File: src/rtl/min_max_ctrl_pkg.sv
// Shared types and encodings for the min_max_top configuration sequencer.
package min_max_ctrl_pkg;

    typedef enum logic [2:0] {
        StTestOn,
        StTestOff,
        StRunStatic,
        StRunSweep,
        StRunLinear
    } state_e;

    localparam logic [1:0] MODE_STATIC = 2'd0;
    localparam logic [1:0] MODE_SWEEP  = 2'd1;
    localparam logic [1:0] MODE_LINEAR = 2'd2;
    localparam logic [1:0] MODE_TEST   = 2'd3;

    localparam logic [1:0] COM_NORMAL  = 2'b00;
    localparam logic [1:0] COM_LINEAR  = 2'b01;
    localparam logic [1:0] COM_OFF     = 2'b10;
    localparam logic [1:0] COM_ON      = 2'b11;

endpackage

File: src/rtl/min_max_clkdiv.sv
// Parametric tick generator: tick_o is high for one cycle every DIV cycles.
module min_max_clkdiv #(
    parameter int unsigned DIV = 4
) (
    input  logic clk_i,
    input  logic rst_ni,
    input  logic clr_i,
    output logic tick_o
);

    localparam int unsigned CW = (DIV > 1) ? $clog2(DIV) : 1;

    logic [CW-1:0] cnt_q;

    assign tick_o = (cnt_q == CW'(DIV - 1));

    always_ff @(posedge clk_i or negedge rst_ni) begin
        if (!rst_ni) begin
            cnt_q <= '0;
        end else if (clr_i || tick_o) begin
            cnt_q <= '0;
        end else begin
            cnt_q <= cnt_q + 1'b1;
        end
    end

endmodule

File: src/rtl/min_max_ctrl.sv
// Sequencer for min_max_top: lamp test after reset, then configurations accepted
// over a valid/ready port (static, sweep, linear), plus the blink oscillator.
module min_max_ctrl
    import min_max_ctrl_pkg::*;
#(
    parameter int unsigned VALSIZE     = 4,
    parameter int unsigned OSC_DIV     = 4,
    parameter int unsigned STEP_DIV    = 8,
    parameter int unsigned TEST_CYCLES = 4
) (
    input  logic               clk_i,
    input  logic               rst_ni,
    input  logic               cfg_valid_i,
    output logic               cfg_ready_o,
    input  logic [1:0]         cfg_mode_i,
    input  logic [VALSIZE-1:0] cfg_min_i,
    input  logic [VALSIZE-1:0] cfg_max_i,
    input  logic [VALSIZE-1:0] cfg_val_i,
    output logic               cfg_err_o,
    output logic [1:0]         com_o,
    output logic [VALSIZE-1:0] min_o,
    output logic [VALSIZE-1:0] max_o,
    output logic [VALSIZE-1:0] val_o,
    output logic               osc_o
);

    localparam int unsigned TCW = (TEST_CYCLES > 1) ? $clog2(TEST_CYCLES) : 1;

    state_e             state_q, state_d;
    logic [TCW-1:0]     test_cnt_q, test_cnt_d;
    logic [VALSIZE-1:0] min_q, min_d, max_q, max_d, val_q, val_d;
    logic [1:0]         com_q, com_d;
    logic               ready_q, ready_d;
    logic               err_q, err_d;
    logic               osc_q;
    logic               osc_tick, step_tick, step_clr;
    logic               xfer, reject, test_done;

    assign xfer      = cfg_valid_i & ready_q;
    assign reject    = ((cfg_mode_i == MODE_STATIC) || (cfg_mode_i == MODE_SWEEP)) &&
                       (cfg_min_i > cfg_max_i);
    assign test_done = (test_cnt_q == TCW'(TEST_CYCLES - 1));
    // Restart the step period on every accepted config so each value lasts STEP_DIV cycles.
    assign step_clr  = (xfer & ~reject) | (state_q != StRunSweep);

    min_max_clkdiv #(
        .DIV (OSC_DIV)
    ) u_osc_div (
        .clk_i  (clk_i),
        .rst_ni (rst_ni),
        .clr_i  (1'b0),
        .tick_o (osc_tick)
    );

    min_max_clkdiv #(
        .DIV (STEP_DIV)
    ) u_step_div (
        .clk_i  (clk_i),
        .rst_ni (rst_ni),
        .clr_i  (step_clr),
        .tick_o (step_tick)
    );

    always_ff @(posedge clk_i or negedge rst_ni) begin
        if (!rst_ni) begin
            state_q    <= StTestOn;
            test_cnt_q <= '0;
            min_q      <= '0;
            max_q      <= '1;
            val_q      <= '0;
            com_q      <= COM_ON;
            ready_q    <= 1'b0;
            err_q      <= 1'b0;
            osc_q      <= 1'b0;
        end else begin
            state_q    <= state_d;
            test_cnt_q <= test_cnt_d;
            min_q      <= min_d;
            max_q      <= max_d;
            val_q      <= val_d;
            com_q      <= com_d;
            ready_q    <= ready_d;
            err_q      <= err_d;
            osc_q      <= osc_q ^ osc_tick;
        end
    end

    always_comb begin
        state_d    = state_q;
        test_cnt_d = test_cnt_q;
        min_d      = min_q;
        max_d      = max_q;
        val_d      = val_q;
        err_d      = 1'b0;

        unique case (state_q)
            StTestOn: begin
                test_cnt_d = test_done ? '0 : test_cnt_q + 1'b1;
                if (test_done) state_d = StTestOff;
            end
            StTestOff: begin
                test_cnt_d = test_done ? '0 : test_cnt_q + 1'b1;
                if (test_done) state_d = StRunStatic;
            end
            StRunSweep: begin
                if (step_tick) val_d = (val_q == max_q) ? min_q : val_q + 1'b1;
            end
            default: ;
        endcase

        // A transfer overrides any sweep step on the same edge; a reject freezes everything.
        if (xfer) begin
            val_d = val_q;
            if (reject) begin
                err_d = 1'b1;
            end else begin
                unique case (cfg_mode_i)
                    MODE_STATIC: begin
                        min_d   = cfg_min_i;
                        max_d   = cfg_max_i;
                        val_d   = cfg_val_i;
                        state_d = StRunStatic;
                    end
                    MODE_SWEEP: begin
                        min_d   = cfg_min_i;
                        max_d   = cfg_max_i;
                        val_d   = cfg_min_i;
                        state_d = StRunSweep;
                    end
                    MODE_LINEAR: begin
                        min_d   = cfg_min_i;
                        max_d   = cfg_max_i;
                        val_d   = cfg_val_i;
                        state_d = StRunLinear;
                    end
                    MODE_TEST: begin
                        test_cnt_d = '0;
                        state_d    = StTestOn;
                    end
                endcase
            end
        end
    end

    // Decoded from next state so com/ready stay registered outputs.
    always_comb begin
        com_d   = COM_ON;
        ready_d = 1'b0;
        unique case (state_d)
            StTestOn:    com_d = COM_ON;
            StTestOff:   com_d = COM_OFF;
            StRunStatic,
            StRunSweep: begin
                com_d   = COM_NORMAL;
                ready_d = 1'b1;
            end
            StRunLinear: begin
                com_d   = COM_LINEAR;
                ready_d = 1'b1;
            end
            default: ;
        endcase
    end

    assign cfg_ready_o = ready_q;
    assign cfg_err_o   = err_q;
    assign com_o       = com_q;
    assign min_o       = min_q;
    assign max_o       = max_q;
    assign val_o       = val_q;
    assign osc_o       = osc_q;

endmodule

File: config.mk
export PLATFORM = ihp-sg13g2
export DESIGN_NAME = min_max_ctrl
export DESIGN_NICKNAME = d
export VERILOG_FILES = /design/src/rtl/min_max_ctrl_pkg.sv /design/src/rtl/min_max_clkdiv.sv /design/src/rtl/min_max_ctrl.sv
export SDC_FILE = /design/constraint.sdc
export NUM_CORES = 1
export LEC_CHECK = 0
export BUFFER_PORTS_ARGS = -buffer_cell sg13g2_buf_2
export CORE_ASPECT_RATIO = 1.2
export CORE_MARGIN = 25
export CORE_UTILIZATION = 50
export CTS_CLUSTER_SIZE = 5
export DETAILED_ROUTE_END_ITERATION = 8
export GPL_TIMING_DRIVEN = 0
export PLACE_DENSITY = 0.8
export SYNTH_ARGS = -nofsm -noshare
export SYNTH_HDL_FRONTEND = slang
export SYNTH_HIERARCHICAL = 1
export SYNTH_SLANG_ARGS = --single-unit
File: constraint.sdc
create_clock -name clk_i -period 1.2 [get_ports clk_i]
set_input_delay 0.06 -clock clk_i [delete_from_list [all_inputs] [get_ports clk_i]]
set_output_delay 0.06 -clock clk_i [all_outputs]
set_load 0.01 [all_outputs]
# Yosys cells after proc, flatten, opt, wreduce, memory -nomap -nowiden
# Cells that the tools add are included.
dict set report totals {
  reg_bits 27
  output_inout_bits 17
  elab_cells 74
}
dict set report classes {
  n_addsub 4
  n_lt_le_gt_ge 1
  n_eq_ne 16
  n_mux 23
  bitwise_logic 5
  reduce_logical 14
}
# cell n
set op_table {}
lappend op_table {{two-way mux 4 bit} 5}
lappend op_table {{two-way mux 3 bit} 5}
lappend op_table {{two-way mux 2 bit} 6}
lappend op_table {{one-hot mux 3 bit (4 select lines)} 1}
lappend op_table {{equality test 3 x 2 -> 1 bit, second input constant} 3}
lappend op_table {{equality test 2 bit, second input constant} 4}
lappend op_table {{one-hot mux 4 bit (2 select lines)} 1}
lappend op_table {{equality test 3 x 1 -> 1 bit, second input constant} 2}
lappend op_table {{equality test 3 bit, second input constant} 2}
lappend op_table {{!= test 3 x 2 -> 1 bit, second input constant} 2}
lappend op_table {{one-hot mux 2 bit (3 select lines)} 1}
lappend op_table {{one-hot mux 3 bit (2 select lines)} 1}
lappend op_table {{OR reduction 2 bit} 3}
lappend op_table {{OR reduction 3 bit} 2}
lappend op_table {{adder 2 x 1 -> 2 bit, second input constant} 2}
lappend op_table {{adder 4 x 1 -> 4 bit, second input constant} 1}
lappend op_table {{equality test 4 bit} 1}
lappend op_table {{greater-than comparator 4 bit} 1}
lappend op_table {{AND reduction 4 bit} 1}
lappend op_table {{nonzero test 2 bit} 2}
lappend op_table {{adder 3 x 1 -> 3 bit, second input constant} 1}
lappend op_table {{logical NOT 3 bit} 1}
lappend op_table {{two-way mux 1 bit} 3}
lappend op_table {{AND reduction 3 bit} 1}
lappend op_table {{9 further kinds} 11}

# Logic depth before layout (Yosys ltp)
# Gate-level depths: netlist of run 1.
dict set report depth {
  depth_word 8
  ltp_mapped 8
  depth_no_buf 8
}

# By module
# The synthesis of run 1 kept the hierarchy.
# mod instances cells_per_inst area_per_inst_um2 seq_area_each_um2
set by_module_without_submodules {}
lappend by_module_without_submodules {min_max_ctrl 1 146 2349.5 1077.8}
lappend by_module_without_submodules {{min_max_clkdiv (u_step_div)} 1 11 234.1 147.0}
lappend by_module_without_submodules {{min_max_clkdiv (u_osc_div)} 1 6 136.1 98.0}

# Worst setup path before layout of run 1
# No wires, ideal clock.
dict set report synth_timing {
  kind {reg2reg}
  from {reg val_q[0] (netlist: val_o[0])}
  to {reg val_q[1] (netlist: val_o[1])}
  setup_time_ns 0.122
  t_arrival_ns 0.971
  slack_ns 0.107
  stages_incl_launch_ff 7
  cell_sequence {dfrbpq_1 > xor2_1 > nand4_1 > nor2_1 > a21oi_1 > mux2_1 > mux2_1}
}
dict set report synth_between {
  elab_chain_len 5
  word_cells_on_any_way 6
  classes_between {1 x add/sub; 1 x eq/ne; 4 x mux}
}
# item line_no
set synth_lines {}
lappend synth_lines {{start, declared} min_max_ctrl.sv:31} ;# logic [VALSIZE-1:0] min_q, min_d, max_q, max_d, val_q, val_d;
lappend synth_lines {{start signal, assigned} min_max_ctrl.sv:80} ;# val_q <= val_d;
lappend synth_lines {{adder 4 x 1 -> 4 bit or equality test 4 bit (tied branches)} min_max_ctrl.sv:106} ;# if (step_tick) val_d = (val_q == max_q) ? min_q : val_q + 1'b1;
lappend synth_lines {{two-way mux 4 bit (*) (2 in series)} min_max_ctrl.sv:106}
lappend synth_lines {{two-way mux 4 bit (*)} min_max_ctrl.sv:96} ;# unique case (state_q)
lappend synth_lines {{two-way mux 4 bit (*)} min_max_ctrl.sv:112} ;# if (xfer) begin
# Mark *: on every way between the ends. The rest lies on a longest branch, timed or not. The select of a mux whose other input is x is not followed.
# A chain may end at the register's enable or synchronous reset.

# Worst setup path after layout of run 1
dict set report layout_timing {
  from {reg val_q[3] (netlist: val_o[3])}
  to {reg val_q[0] (netlist: val_o[0])}
}
dict set report layout_between {
  elab_chain_len 5
}
# item line_no
set layout_lines {}
lappend layout_lines {{equality test 4 bit} min_max_ctrl.sv:106}
lappend layout_lines {{two-way mux 4 bit (2 in series)} min_max_ctrl.sv:106}
lappend layout_lines {{two-way mux 4 bit} min_max_ctrl.sv:96}
lappend layout_lines {{two-way mux 4 bit} min_max_ctrl.sv:112}
# Every way passes these cells. The select of a mux whose other input is x is not followed.

==> results of run 1 <==
==> path summary, 6_finish.rpt <==
kind | endpoint | slack, ns | cells after the start
max | val_o[0] | 0.06 | 6
min | max_o[1] | 0.02 | 2
max reg2reg | val_o[0] | 0.06 | 6
min reg2reg | osc_o | 0.28 | 1
max in group asynchronous | cfg_err_o | 0.71 | 3
min in group asynchronous | val_o[0] | 0.38 | 3
==> worst register-to-register path: stages, from the launching register on <==
cell      delay, ns
dfrbpq_1       0.27
xor2_1         0.14
nand4_1        0.13
buf_2          0.12
mux2_1         0.14
a21oi_1        0.04
a221oi_1       0.15
==> per-stage QoR <==
stage	cells	total power, mW	hold slack, ns	setup TNS (ns)	utilization
global placement	197	3.007	0.2224	-0.05702	0.6000
global route	217	3.665	0.01146	0	0.6439
floorplan	164	2.645	0.1392	0	-
detailed placement	204	3.093	0.2259	-2.144	0.6101
CTS	212	3.459	0.01633	0	0.6313
finish	217	3.478	0.02209	0	0.6439
==> cells in the final DEF (no fill, tap or decap), types with 4 or more instances in the layout <==
| cell | netlist | final |
|---|---|---|
| mux2_1 | 8 | 8 |
| dfrbpq_2 | 0 | 4 |
| nor3_1 | 4 | 4 |
| xnor2_1 | 5 | 5 |
| dfrbpq_1 | 27 | 23 |
| buf_2 | 0 | 34 |
| nor2_1 | 14 | 14 |
| and2_1 | 5 | 5 |
| buf_4 | 2 | 8 |
| nand2_1 | 13 | 12 |
| a21oi_1 | 9 | 9 |
| xor2_1 | 8 | 8 |
| o21ai_1 | 12 | 12 |
| inv_1 | 13 | 14 |
| nand3_1 | 8 | 8 |
| a21o_1 | 8 | 8 |
| buf_1 | 0 | 11 |
==> flip-flops by register name (all words and copies together), names as in the netlist <==
signal	count
cfg_err_o	1
cfg_ready_o	1
com_o	2
max_o	4
min_o	4
osc_o	1
state_q	3
test_cnt_q	2
u_osc_div/cnt_q	2
u_step_div/cnt_q	3
val_o	4
==> power groups by stage <==
stage | sequential [mW] | combinational (mW) | clock [mW]
after floorplan | 1.93 | 0.714 | 0
after global placement | 1.94 | 1.07 | 0
after detailed placement | 1.96 | 1.13 | 0
after CTS | 1.95 | 1.17 | 0.347
after global routing | 1.99 | 1.29 | 0.377
final | 1.96 | 1.18 | 0.338
==> routing by layer <==
layer / share of wire / global-route usage / wire [um] / up-vias
Metal3: 0.42 / 0.07064 / 2243 / 17
Metal4: 0.013 / 0 / 67 / 0
Metal5: 0 / 0 / 0 / -
Metal1: - / - / - / 680
Metal2: 0.57 / 0.1271 / 3023 / 564
==> logic make-up after synthesis <==
family,after synthesis,synth area share
buf+inv,16,0.04537
mux,10,0.06805
simple gates,61,0.1928
compound gates,35,0.1354
xor+xnor,13,0.06938
flops,27,0.4863
other cells,1,0.002669
==> layout make-up <==
class,count,share of cell area
buffer,3,0.01620
inverter,13,0.02179
multi-input combinational,119,0.3927
timing repair buffer,47,0.1313
sequential,27,0.4095
tie,2,0.004469
clock inverter,1,0.001676
clock buffer,5,0.02235
==> repair_timing <==
action	4_1_cts	5_1_grt
pin swaps	1	3
endpoints found under the setup margin	11	9
endpoints found under the hold margin	0	0
gates resized for setup	4	7
setup buffers	2	5
==> impl_metrics.json, run 1 <==
{
  "status": "completed",
  "drv_fanout": 0,
  "power_frac_comb": 0.341,
  "grt_overflow": 0,
  "syn-cell-area_um2": 2720,
  "p_per_area_nw_per_um2": 1071,
  "cp.required_ns": 1.24,
  "vdd_drop_max_mv": 8.891,
  "initial_core_util": 0.5392,
  "dpl_cell_area_um2": 3077,
  "viasPerCell": 5.811,
  "area_growth_pct": 19.41,
  "fillers": 264,
  "p_clk_frac": 0.097,
  "p_int_mw": 2.494,
  "cts.path.max_buffers": 2,
  "worstSetupPathType": "register to register",
  "tritoncts": "built",
  "tritoncts.num_buffers": 5,
  "final_nets": 235,
  "die_h_um": 130.8,
  "cp_cell_sequence": "xor2_1, nand4_1, buf_2, mux2_1, a21oi_1, a221oi_1",
  "min-delay-path-class": "primary input to register",
  "synthTopCellsByCount": "dfrbpq_1, nor2_1, inv_1, nand2_1, o21ai_1",
  "diodes": 0,
  "clock-sinks": 27,
  "dieWidth_um": 117.3,
  "slew_headroom": 0.9086,
  "synthFlopType": "dfrbpq_1",
  "drv_slew": 0,
  "final.setup.worst_slack_ns": 0.06228,
  "ys_types": 26,
  "place.gp.congestion": 0.5407,
  "setup_viol": 0,
  "antenna_found_initial": 0,
  "grt_max_degree": 9,
  "min_from": "cfg_max_i[1]",
  "startpoint_type": "register",
  "final_hold_viol_count": 0,
  "cts_root_buf": "buf_4",
  "pwr-share-seq": 0.562,
  "clk_pin_slew_ns": 0.05,
  "ys_ff_latch": 27,
  "drt_iter0_drc": 83,
  "min_period_ns": 1.138,
  "drive_gt1_frac": 0.2535,
  "wl_um": 5333,
  "rsz0062_at_grt": "false",
  "worst_slew_pin_slew_ns": 0.2292,
  "die_area_um2": 15340,
  "dr.pass1.iters": 4,
  "worstSetupStartpoint": "val_o[3]",
  "r2r_start": "val_o[3]",
  "cp-end-kind": "register",
  "drc": 0,
  "ios": 34,
  "syn_avg_cell_area_um2": 16.69,
  "synth-seq-area-share": 0.4863,
  "critical-path-top-delay-family": "flip-flops",
  "ys_warn_count": 5,
  "rows": 20,
  "yosysTopAreaCell": "dfrbpq_1",
  "fmax_ghz": 0.8789,
  "fin_skew_ns": 0.005277,
  "cp_max_fo": 8,
  "yosys.area.top_type_share": 0.4863,
  "ant_nets": 0,
  "h-tree-depth": 2,
  "core_um2": 5044,
  "period_share": 0.9481,
  "grt_usage": 0.04784,
  "via_count": 1261,
  "grt_pass1_vias": 1296,
  "critical_path_arrival_ns": 1.18,
  "synth_top_cells_by_area": "dfrbpq_1, mux2_1, xor2_1",
  "grt_pass1_wl_um": 8236,
  "dpl.hpwl_um": 4317,
  "worstSkewPairLatency_ns": 0.19,
  "n_tap_cell": 0,
  "cap_violations": 0,
  "synth_cells": 163,
  "ctsHoldBuffers": 0,
  "multi_input_area_um2": 1276,
  "pre_cts_ws_ns": -0.2950,
  "p_sw_mw": 0.9844,
  "yosysMostFrequentCell": "dfrbpq_1",
  "slowest_stage": "dfrbpq_1",
  "cp_num_buf_inv": 1,
  "wire_per_inst_um": 24.58,
  "switching_share": 0.2830,
  "cpPeakStageDelay_ns": 0.27,
  "fin_area_um2": 3248,
  "port_buffers": 33,
  "seq_area_um2": 1330,
  "cellLeakagePower_nw": 131.0
}
Note: power is estimated with default switching activity, not from simulation.
==> run 2: changes to the inputs <==
Settings changed: BUFFER_PORTS_ARGS -buffer_cell sg13g2_buf_2 to -buffer_cell sg13g2_buf_4.
==> run 2 against run 1 <==
First-iteration DRC count down 3.6%. Combinational power up 20%. Worst setup slack got worse by 0.041 ns. Cell count grew 3.2%. Clock power barely moved. Hold slack better by 0.0060 ns. Highest routed layer unchanged.
==> impl_metrics.json, run 2 (synthesis results as in run 1) <==
{
  "slowest_stage": "dfrbpq_2",
  "place.gp.congestion": 0.5344,
  "rows": 20,
  "critical-path-top-delay-family": "compound AO/OA/AOI/OAI gates",
  "dp_cells": 204,
  "wire_per_inst_um": 25.66,
  "die_h_um": 130.8,
  "worst_path_most_repeated_cell": "nand3_1",
  "initial_core_util": 0.5392,
  "status": "completed",
  "slew_headroom": 0.9045,
  "drv_slew": 0,
  "fmax_ghz": 0.8484,
  "mostFrequentLayoutCell": "buf_4",
  "port_buffers": 33,
  "ios": 34,
  "cp.required_ns": 1.27,
  "tritoncts": "built",
  "stdcell_count": 224,
  "worstSkewPairLatency_ns": 0.19,
  "min_period_ns": 1.179,
  "cts.path.max_buffers": 2,
  "vdd_drop_max_mv": 12.36,
  "worst_slew_pin_slew_ns": 0.2396,
  "diodes": 0,
  "final_cell_mix": "buf_4, dfrbpq_1, buf_1, inv_1, nor2_1",
  "cp_num_buf_inv": 1,
  "clk_pin_slew_ns": 0.05,
  "clock-sinks": 27,
  "dpl.hpwl_um": 4497,
  "via_count": 1369,
  "setup_viol": 0,
  "period_share": 0.9822,
  "tritoncts.num_buffers": 5,
  "cap_violations": 0,
  "cts_root_buf": "buf_4",
  "area_growth_pct": 27.95,
  "core_um2": 5044,
  "grt_max_degree": 9,
  "fin_area_um2": 3480,
  "grt_usage": 0.05072,
  "grt_pass1_wl_um": 8877,
  "drive_gt1_frac": 0.2455,
  "dieWidth_um": 117.3,
  "worstSetupPathType": "register to register",
  "viasPerCell": 6.112,
  "h-tree-depth": 2,
  "p_per_area_nw_per_um2": 1068,
  "fin_skew_ns": 0.005625,
  "grt_overflow": 0,
  "final_nets": 242,
  "n_tap_cell": 0,
  "cp_cell_sequence": "xor2_1, buf_1, nand3_1, o21ai_1, a22oi_1, a21o_1, nand3_1",
  "cp-end-kind": "register",
  "antenna_found_initial": 0,
  "timing.hold.ws_ns": 0.02812,
  "dr.pass1.iters": 4,
  "ant_nets": 0,
  "drv_fanout": 0,
  "min-delay-path-class": "primary input to register",
  "cpPeakStageDelay_ns": 0.23,
  "wl_um": 5747,
  "critical_path_arrival_ns": 1.25,
  "dpl_cell_area_um2": 3257,
  "power_mw": 3.716,
  "cp_max_fo": 5,
  "drt_iter0_drc": 80,
  "grt_pass1_vias": 1383,
  "final_hold_viol_count": 0,
  "drc": 0,
  "die_area_um2": 15340,
  "startpoint_type": "register",
  "cellLeakagePower_nw": 121.0
}
run 2: layout make-up:
cell class,count,area (um^2)
fill,245,1564
sequential,27,1332
multi-input combinational,119,1270
timing repair buffer,54,662.3
clock buffer,5,72.58
inverter,13,70.76
buffer,3,52.62
tie,2,14.52
clock inverter,1,5.443
run 2: through the flow:
stage / TNS (ns) / setup slack, ns / util
after floorplan: 0 / 0.1068 / -
after global placement: -0.05834 / -0.05834 / 0.6356
after detailed placement: -2.764 / -0.3383 / 0.6457
after CTS: 0 / 0.002282 / 0.6680
after global routing: -0.08705 / -0.05069 / 0.6899
final: 0 / 0.02134 / 0.6899
run 2: worst paths after layout:
path / start / cells after the start / endpoint / slack, ns
max: val_o[2] / 7 / val_o[3] / 0.02
min: cfg_max_i[0] / 2 / max_o[0] / 0.03
max reg2reg: val_o[2] / 7 / val_o[3] / 0.02
min reg2reg: osc_o / 1 / osc_o / 0.29
max in group asynchronous: rst_ni / 3 / cfg_err_o / 0.71
min in group asynchronous: rst_ni / 3 / val_o[0] / 0.37
run 2: where the power goes:
group,switching (mW),internal [mW]
Sequential,0.229,1.72
Combinational,0.631,0.792
Clock,0.184,0.157
Total,1.04,2.67
run 2: layer usage:
metal / up-vias / wire length [um] / GRT usage
Metal1: 698 / - / -
Metal2: 617 / 3082 / 0.1310
Metal3: 54 / 2374 / 0.07525
Metal4: 0 / 291 / 0.003283
Metal5: - / 0 / 0
run 2: worst reg2reg max path: cells and delay by family (launching register included):
| family | cells | stage delay (ns) |
|---|---|---|
| AOI/OAI and AO/OA | 3 | 0.37 |
| DFF | 1 | 0.23 |
| and+or+nand+nor | 2 | 0.18 |
| xor gates and xnor gates | 1 | 0.17 |
| buffers and inverters | 1 | 0.11 |
run 2: repair_timing:
item	in CTS	in global routing
cloned	0	0
endpoints found under the setup margin	12	10
hold buffers	0	0
pin swaps	2	7
setup buffers	2	12
resized for setup	4	7
==> run 3: changes to the inputs <==
Settings changed: CTS_BUF_LIST set to sg13g2_buf_4, REMOVE_ABC_BUFFERS set to 1.
==> run 3 against run 2 <==
Maximum frequency increased by 5.2%. Combinational power is 9.9% lower. Sequential power hardly changed. Clock power hardly changed. Global-route usage hardly changed. Wire length fell by 5.2%. Core utilization fell by 2.5 points. Final area is 3.6% lower. Sequential share of layout area up 1.4 points. Cell count down 5.4%. Worst setup slack improved by 0.059 ns. Register-to-register slack improved by 0.06 ns. Largest cell class unchanged.
==> impl_metrics.json, run 3 (synthesis results as in run 1) <==
{
  "status": "completed",
  "cellLeakagePower_nw": 128.5,
  "place.gp.congestion": 0.4853,
  "endpoint": "val_o[0]",
  "cp.depth": 7,
  "clock-sinks": 27,
  "min_period_ns": 1.120,
  "worst_slew_pin_slew_ns": 0.2407,
  "cp_max_fo": 8,
  "drt_iter0_drc": 51,
  "diodes": 0,
  "clk_pin_slew_ns": 0.05,
  "drv_slew": 0,
  "cts.path.max_buffers": 2,
  "tritoncts": "built",
  "cpPeakStageDelay_ns": 0.22,
  "die_area_um2": 15340,
  "n_tap_cell": 0,
  "reg2reg_slack_ns": 0.08,
  "rows": 20,
  "initial_core_util": 0.5392,
  "final_cell_mix": "buf_4, dfrbpq_1, inv_1, nor2_1",
  "core_um2": 5044,
  "worstSetupStartpoint": "cfg_ready_o",
  "power_frac_comb": 0.358,
  "setup_viol": 0,
  "dr.pass1.iters": 4,
  "cap_violations": 0,
  "switching_share": 0.2792,
  "p_int_mw": 2.583,
  "startpoint_type": "register",
  "dpl.hpwl_um": 4422,
  "worstSetupPathType": "register to register",
  "cp-end-kind": "register",
  "drc": 0,
  "min-delay-path-class": "primary input to register",
  "p_sw_mw": 1.001,
  "slew_headroom": 0.9040,
  "p_clk_frac": 0.096,
  "ios": 34,
  "pre_cts_ws_ns": -0.1427,
  "grt_max_degree": 9,
  "antenna_found_initial": 0,
  "cp_cell_sequence": "nand2_2, nor3_1, a221oi_1, buf_4, buf_2, and3_1, a221oi_1",
  "dp_cells": 201,
  "viasPerCell": 5.915,
  "final.setup.worst_slack_ns": 0.07985,
  "ctsHoldBuffers": 0,
  "fin_skew_ns": 0.007665,
  "critical_path_arrival_ns": 1.17,
  "ant_nets": 0,
  "final_hold_viol_count": 0,
  "h-tree-depth": 2,
  "rsz0062_at_grt": "false",
  "p_per_area_nw_per_um2": 1069,
  "stdcell_count": 212,
  "r2r_start": "cfg_ready_o",
  "port_buffers": 33,
  "fillers": 253,
  "tritoncts.num_buffers": 5,
  "dpl_cell_area_um2": 3204,
  "worstRegToRegCells": 7,
  "wl_um": 5446,
  "vdd_drop_max_mv": 6.760,
  "grt_pass1_wl_um": 8539,
  "cts_root_buf": "buf_4",
  "fmax_ghz": 0.8927,
  "period_share": 0.9335,
  "reg2reg_to": "val_o[0]",
  "wire_per_inst_um": 25.69,
  "grt_usage": 0.05026,
  "slowest_stage": "dfrbpq_1",
  "power_mw": 3.583,
  "cp.required_ns": 1.25,
  "via_count": 1254,
  "worst_path_most_repeated_cell": "a221oi_1",
  "die_h_um": 130.8,
  "timing.hold.ws_ns": 0.02886,
  "grt_overflow": 0,
  "dieWidth_um": 117.3,
  "cp_num_buf_inv": 2,
  "area_growth_pct": 23.28,
  "fin_area_um2": 3353,
  "grt_pass1_vias": 1283,
  "mostFrequentLayoutCell": "buf_4",
  "final_nets": 230,
  "drive_gt1_frac": 0.2453,
  "pwr-share-seq": 0.546,
  "worstSkewPairLatency_ns": 0.19,
  "critical-path-top-delay-family": "simple AND/OR/NAND/NOR gates",
  "drv_fanout": 0
}
==> run 3: cell count changes in the layout (fill, tap and decap cells not counted) <==
cell      before  now
buf_2          0    1
buf_1         18    9
nor3_2         0    1
buf_4         42   40
dfrbpq_1      22   23
buf_8          2    0
dfrbpq_2       5    4
nor3_1         4    3
==> run 3: final cells by class <==
cell class,instances,area (um^2),share of cell area
Timing Repair Buffer,45,582.4,0.1737
Clock inverter,1,5.443,0.001623
Multi-Input combinational cell,119,1277,0.3810
Sequential cell,27,1330,0.3966
Tie cell,2,14.52,0.004329
Inverter,13,70.76,0.02110
Clock buffer,5,72.58,0.02165
==> run 3: how the worst min path moves through the flow <==
| stage | from | endpoint | cells after the start |
|---|---|---|---|
| after floorplan | cfg_mode_i[1] | com_o[0] | 1 |
| after global placement | cfg_max_i[1] | max_o[1] | 2 |
| after detailed placement | cfg_max_i[1] | max_o[1] | 2 |
| after CTS | cfg_max_i[1] | max_o[1] | 2 |
| after global routing | cfg_max_i[1] | max_o[1] | 2 |
| final | cfg_max_i[0] | max_o[0] | 2 |
==> run 3: timing repair <==
item	CTS	global route
pin swaps	1	2
setup buffers	1	4
resized for setup	3	6
gates cloned	0	0
hold endpoints to repair	0	0
endpoints found under the setup margin	6	5
==> run 3: layer usage <==
layer / up-vias / part of all wire / wire [um] / GRT usage
Metal1: 667 / - / - / -
Metal4: 0 / 0.020 / 107 / 0
Metal5: - / 0 / 0 / 0
Metal3: 19 / 0.38 / 2094 / 0.06787
Metal2: 568 / 0.60 / 3245 / 0.1417
==> run 3: power by group through the flow <==
stage               sequential (mW)  clock [mW]  combinational [mW]
floorplan                      1.93           0               0.688
global placement               1.94           0                1.18
detailed placement             1.96           0                1.25
CTS                            1.94       0.351                1.28
global route                   1.99       0.384                1.42
finish                         1.96       0.343                1.28
==> run 3: through the flow <==
stage                     TNS (ns)    util
final                            0  0.6647
after global routing             0  0.6647
after CTS                        0  0.6550
after detailed placement   -0.7282  0.6353
after global placement      -6.427  0.6252
after floorplan             -2.238       -
